--- config.mk ---
export PLATFORM = ihp-sg13g2
export DESIGN_NAME = smg_decoder_module
export DESIGN_NICKNAME = d
export VERILOG_FILES = /design/src/rtl/smg_decoder_module.sv
export SDC_FILE = /design/constraint.sdc
export NUM_CORES = 1
export LEC_CHECK = 0
export ABC_AREA = 1
export BUFFER_PORTS_ARGS = -buffer_cell sg13g2_buf_4
export CORE_UTILIZATION = 40
export CTS_CLUSTER_SIZE = 6
export DETAILED_ROUTE_END_ITERATION = 12
export GPL_TIMING_DRIVEN = 1
export PLACE_DENSITY = 0.55
export SYNTH_ARGS = -nofsm -noshare
export SYNTH_HDL_FRONTEND = slang
export SYNTH_SLANG_ARGS = --single-unit
--- constraint.sdc ---
create_clock -name CLK -period 1.5 [get_ports CLK]
set_input_delay 0.15 -clock CLK [delete_from_list [all_inputs] [get_ports CLK]]
set_output_delay 0.15 -clock CLK [all_outputs]
set_load 0.05 [all_outputs]
--- src/rtl/smg_decoder_module.sv ---
// -----------------------------------------------------------------------------
// smg_decoder_module
// Receive-side monitor for a time-multiplexed, active-low, 2-digit
// seven-segment bus. It recovers the tens and ones BCD digits, filters each
// digit for stability before committing it, flags illegal patterns and select
// conflicts, and detects a digit that has stopped being scanned.
//
// Ports
//   CLK          in   system clock, rising edge
//   RSTn         in   asynchronous active-low reset
//   SMG_Data     in   [7:0] segment byte, active-low; bit7 = DP (ignored)
//   Scan_Sig     in   [1:0] active-low digit select (bit1 tens, bit0 ones)
//   Ten_Data     out  [3:0] committed tens digit
//   One_Data     out  [3:0] committed ones digit
//   Data_Valid   out  both digits committed since reset / last scan loss
//   Err_Invalid  out  one-cycle pulse after an illegal pattern or conflict
//   Scan_Lost    out  a digit has not been sampled for TIMEOUT cycles
// -----------------------------------------------------------------------------
module smg_decoder_module #(
    parameter int unsigned STABLE_CNT = 4,
    parameter int unsigned TIMEOUT    = 50000
) (
    input  logic       CLK,
    input  logic       RSTn,
    input  logic [7:0] SMG_Data,
    input  logic [1:0] Scan_Sig,
    output logic [3:0] Ten_Data,
    output logic [3:0] One_Data,
    output logic       Data_Valid,
    output logic       Err_Invalid,
    output logic       Scan_Lost
);

    localparam int unsigned TW = $clog2(TIMEOUT + 1);
    localparam logic [3:0]    STABLE_L  = 4'(STABLE_CNT);
    localparam logic [TW-1:0] TIMEOUT_L = TW'(TIMEOUT);

    // Index 1 = tens digit, index 0 = ones digit (matches Scan_Sig bit order).
    logic [1:0][3:0]    cand_q, cand_d;
    logic [1:0][3:0]    cnt_q,  cnt_d;
    logic [1:0][3:0]    out_q,  out_d;
    logic [1:0][TW-1:0] tmr_q,  tmr_d;
    logic [1:0]         cmt_q,  cmt_d;
    logic [1:0]         lost_q, lost_d;
    logic               dv_q,   dv_d;
    logic               err_q,  err_d;
    logic               scan_lost_q, scan_lost_d;

    logic [4:0] dec_s;
    logic       legal_s;
    logic [3:0] val_s;
    logic       conflict_s;
    logic [1:0] smp_s;

    // Map a segment byte to {legal, digit}; the DP bit is a don't-care.
    function automatic logic [4:0] seg_decode(input logic [7:0] seg);
        logic [4:0] r;
        casez (seg)
            8'b?100_0000: r = 5'h10;
            8'b?111_1001: r = 5'h11;
            8'b?010_0100: r = 5'h12;
            8'b?011_0000: r = 5'h13;
            8'b?001_1001: r = 5'h14;
            8'b?001_0010: r = 5'h15;
            8'b?000_0010: r = 5'h16;
            8'b?111_1000: r = 5'h17;
            8'b?000_0000: r = 5'h18;
            8'b?001_0000: r = 5'h19;
            default:      r = 5'h00;
        endcase
        return r;
    endfunction

    // Sample classification and per-digit filter / timer next-state logic.
    always_comb begin
        dec_s      = seg_decode(SMG_Data);
        legal_s    = dec_s[4];
        val_s      = dec_s[3:0];
        conflict_s = (Scan_Sig == 2'b00);
        smp_s[1]   = (Scan_Sig == 2'b01);
        smp_s[0]   = (Scan_Sig == 2'b10);
        err_d      = conflict_s | ((smp_s[1] | smp_s[0]) & ~legal_s);

        cand_d = cand_q;
        cnt_d  = cnt_q;
        out_d  = out_q;
        tmr_d  = tmr_q;
        cmt_d  = cmt_q;
        lost_d = lost_q;

        for (int d = 0; d < 2; d++) begin
            if (smp_s[d]) begin
                // Any sample of this digit, legal or not, proves it is scanned.
                tmr_d[d]  = {TW{1'b0}};
                lost_d[d] = 1'b0;
                if (legal_s) begin
                    if ((cnt_q[d] != 4'd0) && (val_s == cand_q[d])) begin
                        if (cnt_q[d] < STABLE_L) begin
                            cnt_d[d] = cnt_q[d] + 4'd1;
                        end else begin
                            cnt_d[d] = cnt_q[d];
                        end
                    end else begin
                        cand_d[d] = val_s;
                        cnt_d[d]  = 4'd1;
                    end
                    // Re-commit while saturated is harmless: the value is unchanged.
                    if (cnt_d[d] == STABLE_L) begin
                        out_d[d] = cand_d[d];
                        cmt_d[d] = 1'b1;
                    end else begin
                        out_d[d] = out_q[d];
                    end
                end else begin
                    cnt_d[d] = 4'd0;
                end
            end else if (conflict_s) begin
                // Conflicting selects freeze everything, timers included.
                tmr_d[d] = tmr_q[d];
            end else begin
                if (tmr_q[d] < TIMEOUT_L) begin
                    tmr_d[d] = tmr_q[d] + TW'(1);
                end else begin
                    tmr_d[d] = tmr_q[d];
                end
                // Fires once, on the edge the timer reaches TIMEOUT; outputs hold.
                if (tmr_q[d] == (TIMEOUT_L - TW'(1))) begin
                    lost_d[d] = 1'b1;
                    cmt_d[d]  = 1'b0;
                    cnt_d[d]  = 4'd0;
                    cand_d[d] = 4'd0;
                end else begin
                    lost_d[d] = lost_q[d];
                end
            end
        end

        // Uses the registered commit flags so Data_Valid trails the later
        // commit by one cycle, but drops on the very edge a loss is declared.
        dv_d        = cmt_q[1] & cmt_q[0] & ~lost_d[1] & ~lost_d[0];
        scan_lost_d = lost_d[1] | lost_d[0];
    end

    // State and output registers.
    always_ff @(posedge CLK or negedge RSTn) begin
        if (!RSTn) begin
            cand_q      <= '0;
            cnt_q       <= '0;
            out_q       <= '0;
            tmr_q       <= '0;
            cmt_q       <= 2'b00;
            lost_q      <= 2'b00;
            dv_q        <= 1'b0;
            err_q       <= 1'b0;
            scan_lost_q <= 1'b0;
        end else begin
            cand_q      <= cand_d;
            cnt_q       <= cnt_d;
            out_q       <= out_d;
            tmr_q       <= tmr_d;
            cmt_q       <= cmt_d;
            lost_q      <= lost_d;
            dv_q        <= dv_d;
            err_q       <= err_d;
            scan_lost_q <= scan_lost_d;
        end
    end

    assign Ten_Data    = out_q[1];
    assign One_Data    = out_q[0];
    assign Data_Valid  = dv_q;
    assign Err_Invalid = err_q;
    assign Scan_Lost   = scan_lost_q;

endmodule

==> summary.md, run 1 <==
| Metric | Value |
|---|---|
| Worst Setup End Kind | register |
| Fin crit share | 90.6% |
| Routed length per instance | 19.5 µm |
| CP Launch Type | register |
| Max_cap viols | 0 |
| Final HPWL from detailed placement | 7550 µm |
| Total via count in the routed design | 2859 |
| GP Congestion | 0.451 |
| Port Buf Inserts | 21 |
| Synth area leader | dfrbpq_1 |
| Final Max Tran Viols | 0 |
| Status | complete, but fails checks |
| Routed WL | 9890 µm |
| WP data required | 1.70 ns |
| Clock net sink count | 63 |
| Top cells by instance count after synthesis | nand2_1 (81), dfrbpq_1 (63), inv_1 (56), nor2_1 (52), nand3_1 (28) |
| Max-fanout violation count | 1 |
| Worst vdd ir | 0.0258 V |
| Sw power | 0.703 mW |
| Placed cell area | 0.00665 mm² |
| Vias in the first global route | 2987 |
| Clk buf depth | 2 |
| Leakage | 516 nW |
| Width of the die | 159 µm |
| TAP cells | 0 |
| Drt first-iter violations | 140 |
| Synth Warn # | 1 |
| Most frequent cell after synthesis | nand2_1 |
| Final cell area excluding filler cells | 0.00713 mm² |
| Hold Vio Cnt, Final | 0 |
| Row count | 32 |
| Synthesized instance count | 429 |
| Comb pwr share | 7.7% |
| Inserted Diodes | 0 |
| Slew @ Worst Pin | 0.244 ns |
| Latest clock arrival within the worst-skew pair | 0.33 ns |
| Largest net degree at the start of global routing | 17 |
| Total gr overflow | 0 |
| Core Box Area | 0.0149 mm² |
| CTS Hold Buffers Added | 0 |
| I/O pins | 23 |
| Total CTS buffers | 17 |
| Post-DRT Antenna Nets | 0 |
| Clk_skew | 0.00372 ns |
| Via-per-instance ratio | 5.63 |
| CTS root buf | buf_4 |
| H-tree levels | 4 |
| Crit Path Category | register to register |
| Fin cells | 508 |
| Mapped Avg Cell Area | 14.2 µm² |
| Fillers | 896 |
| Die height | 159 µm |
| PwrDens | 569 mW/mm² |
| Critical Path AT | 1.56 ns |
| Nets | 521 |
| Clock group share of total power | 31.5% |
| Top cell type's share of synthesized area | 50.5% |
| Final setup vio count | 0 |
| Post-synthesis instance area | 0.00611 mm² |
| Period minus WS final | 1.36 ns |
| Sequential share of power | 60.8% |
| Clock-pin slew on the worst setup and hold paths | 0.03 ns |
| Max FO, Critical Path | 4 |
| Syn-to-layout area delta | 16.8% |
| Die area | 0.0251 mm² |
| Unique cell type count in the Yosys netlist | 23 |
| DRC errors left | 0 |
| Switch share | 17.3% |
| HP Class | input port to async pin |
| Predominant post-synthesis flop cell | dfrbpq_1 |
| FF+latch count, synth | 63 |
| Initial core utilization | 41.1% |
| FMAX | 0.736 GHz |
| Gr usage total | 5.73% |
| Violated checks | fanout limit |
| Layout cell share with drive strength beyond 1 | 15.4% |
| Initial antenna violation count | 0 |
| Dpl cells | 482 |
| Max_slew headroom | 90.3% |
| Area contributors post-synth | dfrbpq_1 (51%), nand2_1 (9.6%), nor2_1 (6.2%) |
| Mapped Nets | 441 |
| First-pass GRT wire length | 16800 µm |
| TritonCTS clock tree | built |
| DRT Pass-1 Iters | 4 |
| Sequential share of the synthesized area | 50.5% |
| P_int | 3.36 mW |
metrics by stage:
stage | setup slack (ns) | total power [mW] | TNS [ns] | hold WS [ns] | utilization (%)
after global routing | -0.00206 | 4.20 | -0.00206 | 0.0194 | 48.0
after CTS | 0.0727 | 4.09 | 0 | 0.0287 | 47.4
after floorplan | 0.289 | 2.69 | 0 | 0.247 | -
after detailed placement | 0.0480 | 2.80 | 0 | 0.281 | 44.7
final | 0.141 | 4.06 | 0 | 0.0357 | 48.0
after global placement | 0.0527 | 2.79 | 0 | 0.276 | 44.7
worst paths after layout:
check,end,depth (start not counted),slack [ns],startpoint
worst max-delay path,tmr_q[15],12,0.14,tmr_q[0]
worst min-delay path,cmt_q[1],1,0.04,RSTn
worst max register to register,tmr_q[15],12,0.14,tmr_q[0]
worst min register to register,Data_Valid,2,0.28,cmt_q[0]
max in group asynchronous,tmr_q[11],3,0.97,RSTn
min in group CLK,Err_Invalid,4,0.13,Scan_Sig[1]
what timing repair did:
action	CTS	global route
endpoints found under the setup margin	0	7
setup buffers	0	8
gates resized for setup	0	5
cells in the final DEF, fill, tap and decap left out:
cell type   n
buf_4      23
nand2b_1    9
a22oi_1     6
nor2b_1     6
o21ai_1    24
nor3_2      5
nand3b_1    3
nand3_1    28
xnor2_1     7
nand2_1    78
buf_1      42
inv_1      57
inv_2       4
or2_1       2
nor2_2     13
and2_1      4
nor3_1     26
nor2b_2     2
nand4_1    12
buf_8      16
a21oi_1    11
dfrbpq_1   63
xor2_1      1
nor2_1     51
nand2_2    13
buf_2       2
cells by family after synthesis:
group / after synthesis / share of synthesized area (%)
buffers and inverters: 65 / 6.06
xor gates and xnor gates: 8 / 1.90
and+or+nand+nor: 252 / 35.3
DFF: 63 / 50.5
AOI/OAI and AO/OA: 41 / 6.26
flip-flops by register name, indices dropped and copies added (netlist names):
register and count:
cand_q 8, Err_Invalid 1, One_Data 4, cmt_q 2, Data_Valid 1, lost_q 2, Ten_Data 4, tmr_q 32
Scan_Lost 1, cnt_q 8
metal layers:
metal / share of wire [%] / vias up / routed length, µm / global-route usage, %
Metal1: - / 1594 / - / -
Metal2: 51 / 1230 / 5040 / 13.1
Metal3: 48 / 35 / 4730 / 10.1
Metal4: 1.2 / 0 / 120 / 0
Metal5: 0 / - / 0 / 0
worst max-delay path, stage by stage (launching register included):
cell	delay, ns
dfrbpq_1	0.20
nand2_2	0.07
nor2_2	0.07
nand2_2	0.08
nor2_2	0.08
nand2_2	0.08
nor2_2	0.10
nand2_2	0.07
nor2_2	0.06
nand3_1	0.16
nor2_2	0.12
nand2_2	0.06
a21oi_1	0.07
area by class of cell:
class	instances	area (µm²)	area share, %
Clock inverter	1	5.44	0.0763
Timing Repair Buffer	66	642	9.00
Sequential cell	63	3090	43.3
Inverter	60	334	4.68
Clock buffer	17	392	5.49
Multi-Input combinational cell	301	2670	37.5
power by group through the flow:
stage | clock (mW) | combinational, mW | sequential, mW
2_1_floorplan | 0 | 0.203 | 2.49
3_3_place_gp | 0 | 0.305 | 2.49
3_5_place_dp | 0 | 0.310 | 2.49
4_1_cts | 1.31 | 0.309 | 2.47
5_1_grt | 1.37 | 0.353 | 2.48
6_report | 1.28 | 0.311 | 2.47
Power figures use the tool's default switching activity.
==> inputs of run 2 (changes only) <==
--- a/config.mk
+++ b/config.mk
@@ -11,7 +11,8 @@
 export CTS_CLUSTER_SIZE = 6
 export DETAILED_ROUTE_END_ITERATION = 12
 export GPL_TIMING_DRIVEN = 1
-export PLACE_DENSITY = 0.55
+export PLACE_DENSITY = 0.57
+export SLEW_MARGIN = 20
 export SYNTH_ARGS = -nofsm -noshare
 export SYNTH_HDL_FRONTEND = slang
 export SYNTH_SLANG_ARGS = --single-unit
==> constraint.sdc (replaced) <==
create_clock -name CLK -period 1.25 [get_ports CLK]
set_input_delay 0.125 -clock CLK [delete_from_list [all_inputs] [get_ports CLK]]
set_output_delay 0.125 -clock CLK [all_outputs]
set_load 0.05 [all_outputs]
==> summary.md, run 2 (same netlist as run 1, synthesis figures left out) <==
| Metric | Value |
|---|---|
| Clk buf depth | 2 |
| Die height | 159 µm |
| Final setup vio count | 2 |
| WP data required | 1.47 ns |
| Total gr overflow | 0 |
| Crit path buffers/inverters | 2 |
| CP max-delay cell | dfrbpq_1 |
| CTS root buf | buf_4 |
| Setup WS pre-CTS | -0.0820 ns |
| DRT Pass-1 Iters | 4 |
| Worst Setup End Kind | register |
| Gr usage total | 6.06% |
| Row count | 32 |
| Clock net sink count | 63 |
| H-tree levels | 4 |
| Most common cell after layout, fill and taps aside | buf_1 |
| Post-DRT Antenna Nets | 0 |
| Fin crit share | 101% |
| Die area | 0.0251 mm² |
| Largest net degree at the start of global routing | 17 |
| Cells along the critical path | inv_1, nor3_2, nand2_2, nor2_2, nand4_1, nor3_2, buf_2, nand2_2, a21oi_2, and2_1 |
| Slew @ Worst Pin | 0.226 ns |
| Core Box Area | 0.0149 mm² |
| Max_slew headroom | 91.0% |
| Routed WL | 10700 µm |
| Period minus WS final | 1.26 ns |
| Clock-pin slew on the worst setup and hold paths | 0.03 ns |
| Worst vdd ir | 0.0117 V |
| Crit Path Category | register to register |
| Final setup margin | -0.00914 ns |
| Initial antenna violation count | 0 |
| Total via count in the routed design | 3049 |
| Tot Pwr | 4.92 mW |
| Clk_skew | 0.00243 ns |
| Max_cap viols | 0 |
| PwrDens | 631 mW/mm² |
| Critical Path AT | 1.48 ns |
| TritonCTS clock tree | built |
| Drt first-iter violations | 84 |
| FMAX | 0.794 GHz |
| Nets | 576 |
| Hold Vio Cnt, Final | 0 |
| Status | complete, but fails checks |
| Max-fanout violation count | 1 |
| TAP cells | 0 |
| Max FO, Critical Path | 3 |
| Vias in the first global route | 3205 |
| Min Hold Slack | 0.0777 ns |
| RSZ-0062 raised after global routing | true |
| Commonest non-fill, non-tap cells in the layout | buf_1 (78), nand2_1 (75), dfrbpq_1 (58) |
| HP Class | input port to register |
| Leakage | 476 nW |
| TNS Setup | -0.0121 ns |
| Final Max Tran Viols | 0 |
| GP Congestion | 0.452 |
| CP Launch Type | register |
| Worst path max stage delay | 0.18 ns |
| Routed length per instance | 19.1 µm |
| Final HPWL from detailed placement | 8240 µm |
| Syn-to-layout area delta | 27.5% |
| CP top delay family | simple AND/OR/NAND/NOR gates |
| Violated checks | fanout limit, setup timing |
| Max reg flops | 32 |
| Largest registers | tmr_q (32), cand_q (8), cnt_q (8) |
| Port Buf Inserts | 21 |
| Width of the die | 159 µm |
| Inserted Diodes | 0 |
| Via-per-instance ratio | 5.42 |
| Most flop-heavy register | tmr_q |
| DRC errors left | 0 |
| Layout cell share with drive strength beyond 1 | 22.7% |
| Initial core utilization | 41.1% |
| First-pass GRT wire length | 18000 µm |
| Latest clock arrival within the worst-skew pair | 0.33 ns |
| Final core utilization | 52.4% |
| Total CTS buffers | 17 |
| I/O pins | 23 |
[run 2: cell count changes in the layout (fill, tap and decap cells not counted), sizes merged]
cell / delta
buf: +54
dlygate4sd3: +1
[run 2: where the power goes]
part           internal (mW)  switching [mW]  total (mW)
combinational          0.191           0.245       0.436
clock                  0.965           0.546        1.51
sequential              2.92          0.0514        2.97
total                   4.07           0.842        4.92
[run 2: repair_timing]
| action | in CTS | in global routing |
|---|---|---|
| resized for setup | 9 | 43 |
| pin swaps | 6 | 15 |
| setup buffers | 3 | 12 |
| endpoints found under the setup margin | 14 | 39 |
| hold buffers | 1 | 0 |
| endpoints found under the hold margin | 1 | 0 |
[run 2: layout make-up]
class	instances	area [µm²]
fillers	895	7070
inverters	60	339
repair buffers	121	1150
clock buffers	17	392
flip-flops and latches	63	3100
multi-input cells	301	2800
clock inverters	1	5.44
[run 2: per-stage QoR]
stage | instance area [µm²] | cells
after CTS | 7490 | 551
after floorplan | 6110 | 429
after detailed placement | 7010 | 529
final | 7790 | 563
after global placement | 7010 | 529
after global routing | 7790 | 563
[run 2: worst paths after layout]
check	start	to	slack, ns	cells past startpoint
max in group asynchronous	RSTn	tmr_q[10]	0.42	4
worst min-delay path	Scan_Sig[1]	Err_Invalid	0.08	4
worst min register to register	tmr_q[1]	tmr_q[1]	0.29	2
min in group asynchronous	RSTn	cnt_q[4]	0.37	2
worst max-delay path	tmr_q[18]	tmr_q[29]	-0.009	10
worst max register to register	tmr_q[18]	tmr_q[29]	-0.009	10
[run 2: worst register-to-register path, stage by stage (launching register included)]
cell	delay, ns
dfrbpq_1	0.18
inv_1	0.04
nor3_2	0.12
nand2_2	0.10
nor2_2	0.08
nand4_1	0.15
nor3_2	0.14
buf_2	0.12
nand2_2	0.06
a21oi_2	0.06
and2_1	0.09
[run 2: per-layer routing]
layer	wire length [µm]	vias to the layer above	part of all wire, %	global-route usage (%)
Metal1	-	1701	-	-
Metal2	5850	1326	54	14.6
Metal3	4810	22	45	10.2
Metal4	75	0	0.70	0
Metal5	0	-	0	0
==> inputs of run 3 (changes only) <==
--- a/config.mk
+++ b/config.mk
@@ -8,11 +8,12 @@
 export ABC_AREA = 1
 export BUFFER_PORTS_ARGS = -buffer_cell sg13g2_buf_4
 export CORE_UTILIZATION = 40
+export CTS_BUF_LIST = sg13g2_buf_8 sg13g2_buf_16
 export CTS_CLUSTER_SIZE = 6
 export DETAILED_ROUTE_END_ITERATION = 12
 export GPL_TIMING_DRIVEN = 1
 export PLACE_DENSITY = 0.57
-export SLEW_MARGIN = 20
+export SLEW_MARGIN = 0
 export SYNTH_ARGS = -nofsm -noshare
 export SYNTH_HDL_FRONTEND = slang
 export SYNTH_SLANG_ARGS = --single-unit
==> summary.md, run 3 (same netlist as run 1, synthesis figures left out) <==
| Metric | Value |
|---|---|
| Status | complete, but fails checks |
| Violated checks | fanout limit, setup timing |
| PwrDens | 729 mW/mm² |
| Clk buf depth | 2 |
| Post-DRT Antenna Nets | 0 |
| RSZ-0062 raised after global routing | true |
| Most flop-heavy register | tmr_q |
| Initial core utilization | 41.1% |
| Final setup margin | -0.0334 ns |
| Min Hold Slack | 0.0441 ns |
| Hold Vio Cnt, Final | 0 |
| Commonest non-fill, non-tap cells in the layout | buf_1 (86), nand2_1 (72), dfrbpq_1 (57) |
| CTS root buf | buf_8 |
| Die area | 0.0251 mm² |
| Inserted Diodes | 0 |
| Latest clock arrival within the worst-skew pair | 0.29 ns |
| Worst vdd ir | 0.0240 V |
| Layout cell share with drive strength beyond 1 | 24.3% |
| Largest registers | tmr_q (32), cand_q (8), cnt_q (8) |
| Critical Path AT | 1.46 ns |
| Slew @ Worst Pin | 0.227 ns |
| Max FO, Critical Path | 3 |
| Max-fanout violation count | 1 |
| Metal2 WL | 6140 µm |
| Max_cap viols | 0 |
| Fin crit share | 103% |
| Port Buf Inserts | 21 |
| Total CTS buffers | 17 |
| GP Congestion | 0.452 |
| Crit Path Category | register to register |
| Worst Setup End Kind | register |
| HP Class | input port to async pin |
| FMAX | 0.779 GHz |
| Top Metal Used | Metal4 |
| WP data required | 1.42 ns |
| DR WL Metal4 | 167 µm |
| Drt first-iter violations | 144 |
| Clock-pin slew on the worst setup and hold paths | 0.03 ns |
| Final HPWL from detailed placement | 8240 µm |
| TAP cells | 0 |
| Syn-to-layout area delta | 36.0% |
| CP top delay family | simple AND/OR/NAND/NOR gates |
| Vias in the first global route | 3219 |
| Period minus WS final | 1.28 ns |
| I/O pins | 23 |
| Width of the die | 159 µm |
| Max reg flops | 32 |
| Total gr overflow | 0 |
| CP Launch Type | register |
| H-tree levels | 4 |
| Most common cell after layout, fill and taps aside | buf_1 |
| Core Box Area | 0.0149 mm² |
| Initial antenna violation count | 0 |
| TritonCTS clock tree | built |
| Crit path buffers/inverters | 4 |
| DRC errors left | 0 |
| Final core utilization | 55.9% |
| First-pass GRT wire length | 18100 µm |
| Routed length per instance | 19.4 µm |
| Total via count in the routed design | 3123 |
| Gr usage total | 6.10% |
| Leakage | 461 nW |
| Final setup vio count | 6 |
| Largest net degree at the start of global routing | 17 |
| Max_slew headroom | 90.9% |
| Die height | 159 µm |
| Clk_skew | 0.00785 ns |
| DRT Pass-1 Iters | 4 |
| Cells along the critical path | inv_1, nand3_1, buf_2, nor3_2, nand2_1, nand2_2, nand2_2, buf_1, nand3_1, buf_1, nand3b_1, nor2_1 |
| Via-per-instance ratio | 5.47 |
| Metal3 wire len | 4800 µm |
| CP max-delay cell | dfrbpq_2 |
| Worst path max stage delay | 0.19 ns |
| Routed WL | 11100 µm |
| Final Max Tran Viols | 0 |
| Row count | 32 |
| TNS Setup | -0.0962 ns |
| Nets | 584 |
| Clock net sink count | 63 |
run 3: where the power goes:
| part | internal, mW | total, mW | switching, mW |
|---|---|---|---|
| logic | 0.206 | 0.460 | 0.254 |
| registers | 2.92 | 2.97 | 0.0516 |
| clock network | 1.91 | 2.63 | 0.714 |
run 3: layout make-up:
class / count / area, µm²
clock inverters: 1 / 5.44
clock buffers: 17 / 749
repair buffers: 129 / 1280
multi-input cells: 301 / 2840
inverters: 60 / 339
fillers: 837 / 6550
flip-flops and latches: 63 / 3100
run 3: layer usage:
layer | vias up | GRT usage [%]
Metal4 | 0 | 0
Metal2 | 1370 | 15.0
Metal5 | - | 0
Metal3 | 34 | 9.98
Metal1 | 1719 | -
run 3: worst paths after layout:
| path | start | to | slack, ns | cells after the start |
|---|---|---|---|---|
| max | tmr_q[10] | tmr_q[12] | -0.03 | 12 |
| min | RSTn | cnt_q[4] | 0.04 | 1 |
| max reg2reg | tmr_q[10] | tmr_q[12] | -0.03 | 12 |
| min reg2reg | One_Data[2] | One_Data[2] | 0.29 | 2 |
| max in group asynchronous | RSTn | tmr_q[14] | 0.73 | 3 |
| min in group CLK | Scan_Sig[1] | Err_Invalid | 0.13 | 4 |
run 3: worst register-to-register path, stage delays in order (launching register included):
cell      delay (ns)
dfrbpq_2        0.19
inv_1           0.06
nand3_1         0.11
buf_2           0.11
nor3_2          0.11
nand2_1         0.09
nand2_2         0.05
nand2_2         0.07
buf_1           0.08
nand3_1         0.06
buf_1           0.08
nand3b_1        0.08
nor2_1          0.07
run 3: per-stage QoR:
stage / total power, mW / setup slack [ns] / cells / cell area [µm²]
after global placement: 3.39 / -0.0587 / 529 / 7010
after CTS: 6.04 / -0.00926 / 550 / 7820
final: 6.06 / -0.0334 / 571 / 8310
after detailed placement: 3.40 / -0.0820 / 529 / 7010
after floorplan: 3.23 / 0.0389 / 429 / 6110
after global routing: 6.26 / -0.122 / 571 / 8310
run 3: repair_timing:
item / 4_1_cts / 5_1_grt
resized for setup: 5 / 61
setup endpoints to repair: 15 / 42
setup buffers: 3 / 21
pin swaps: 3 / 22
hold buffers: 0 / 0
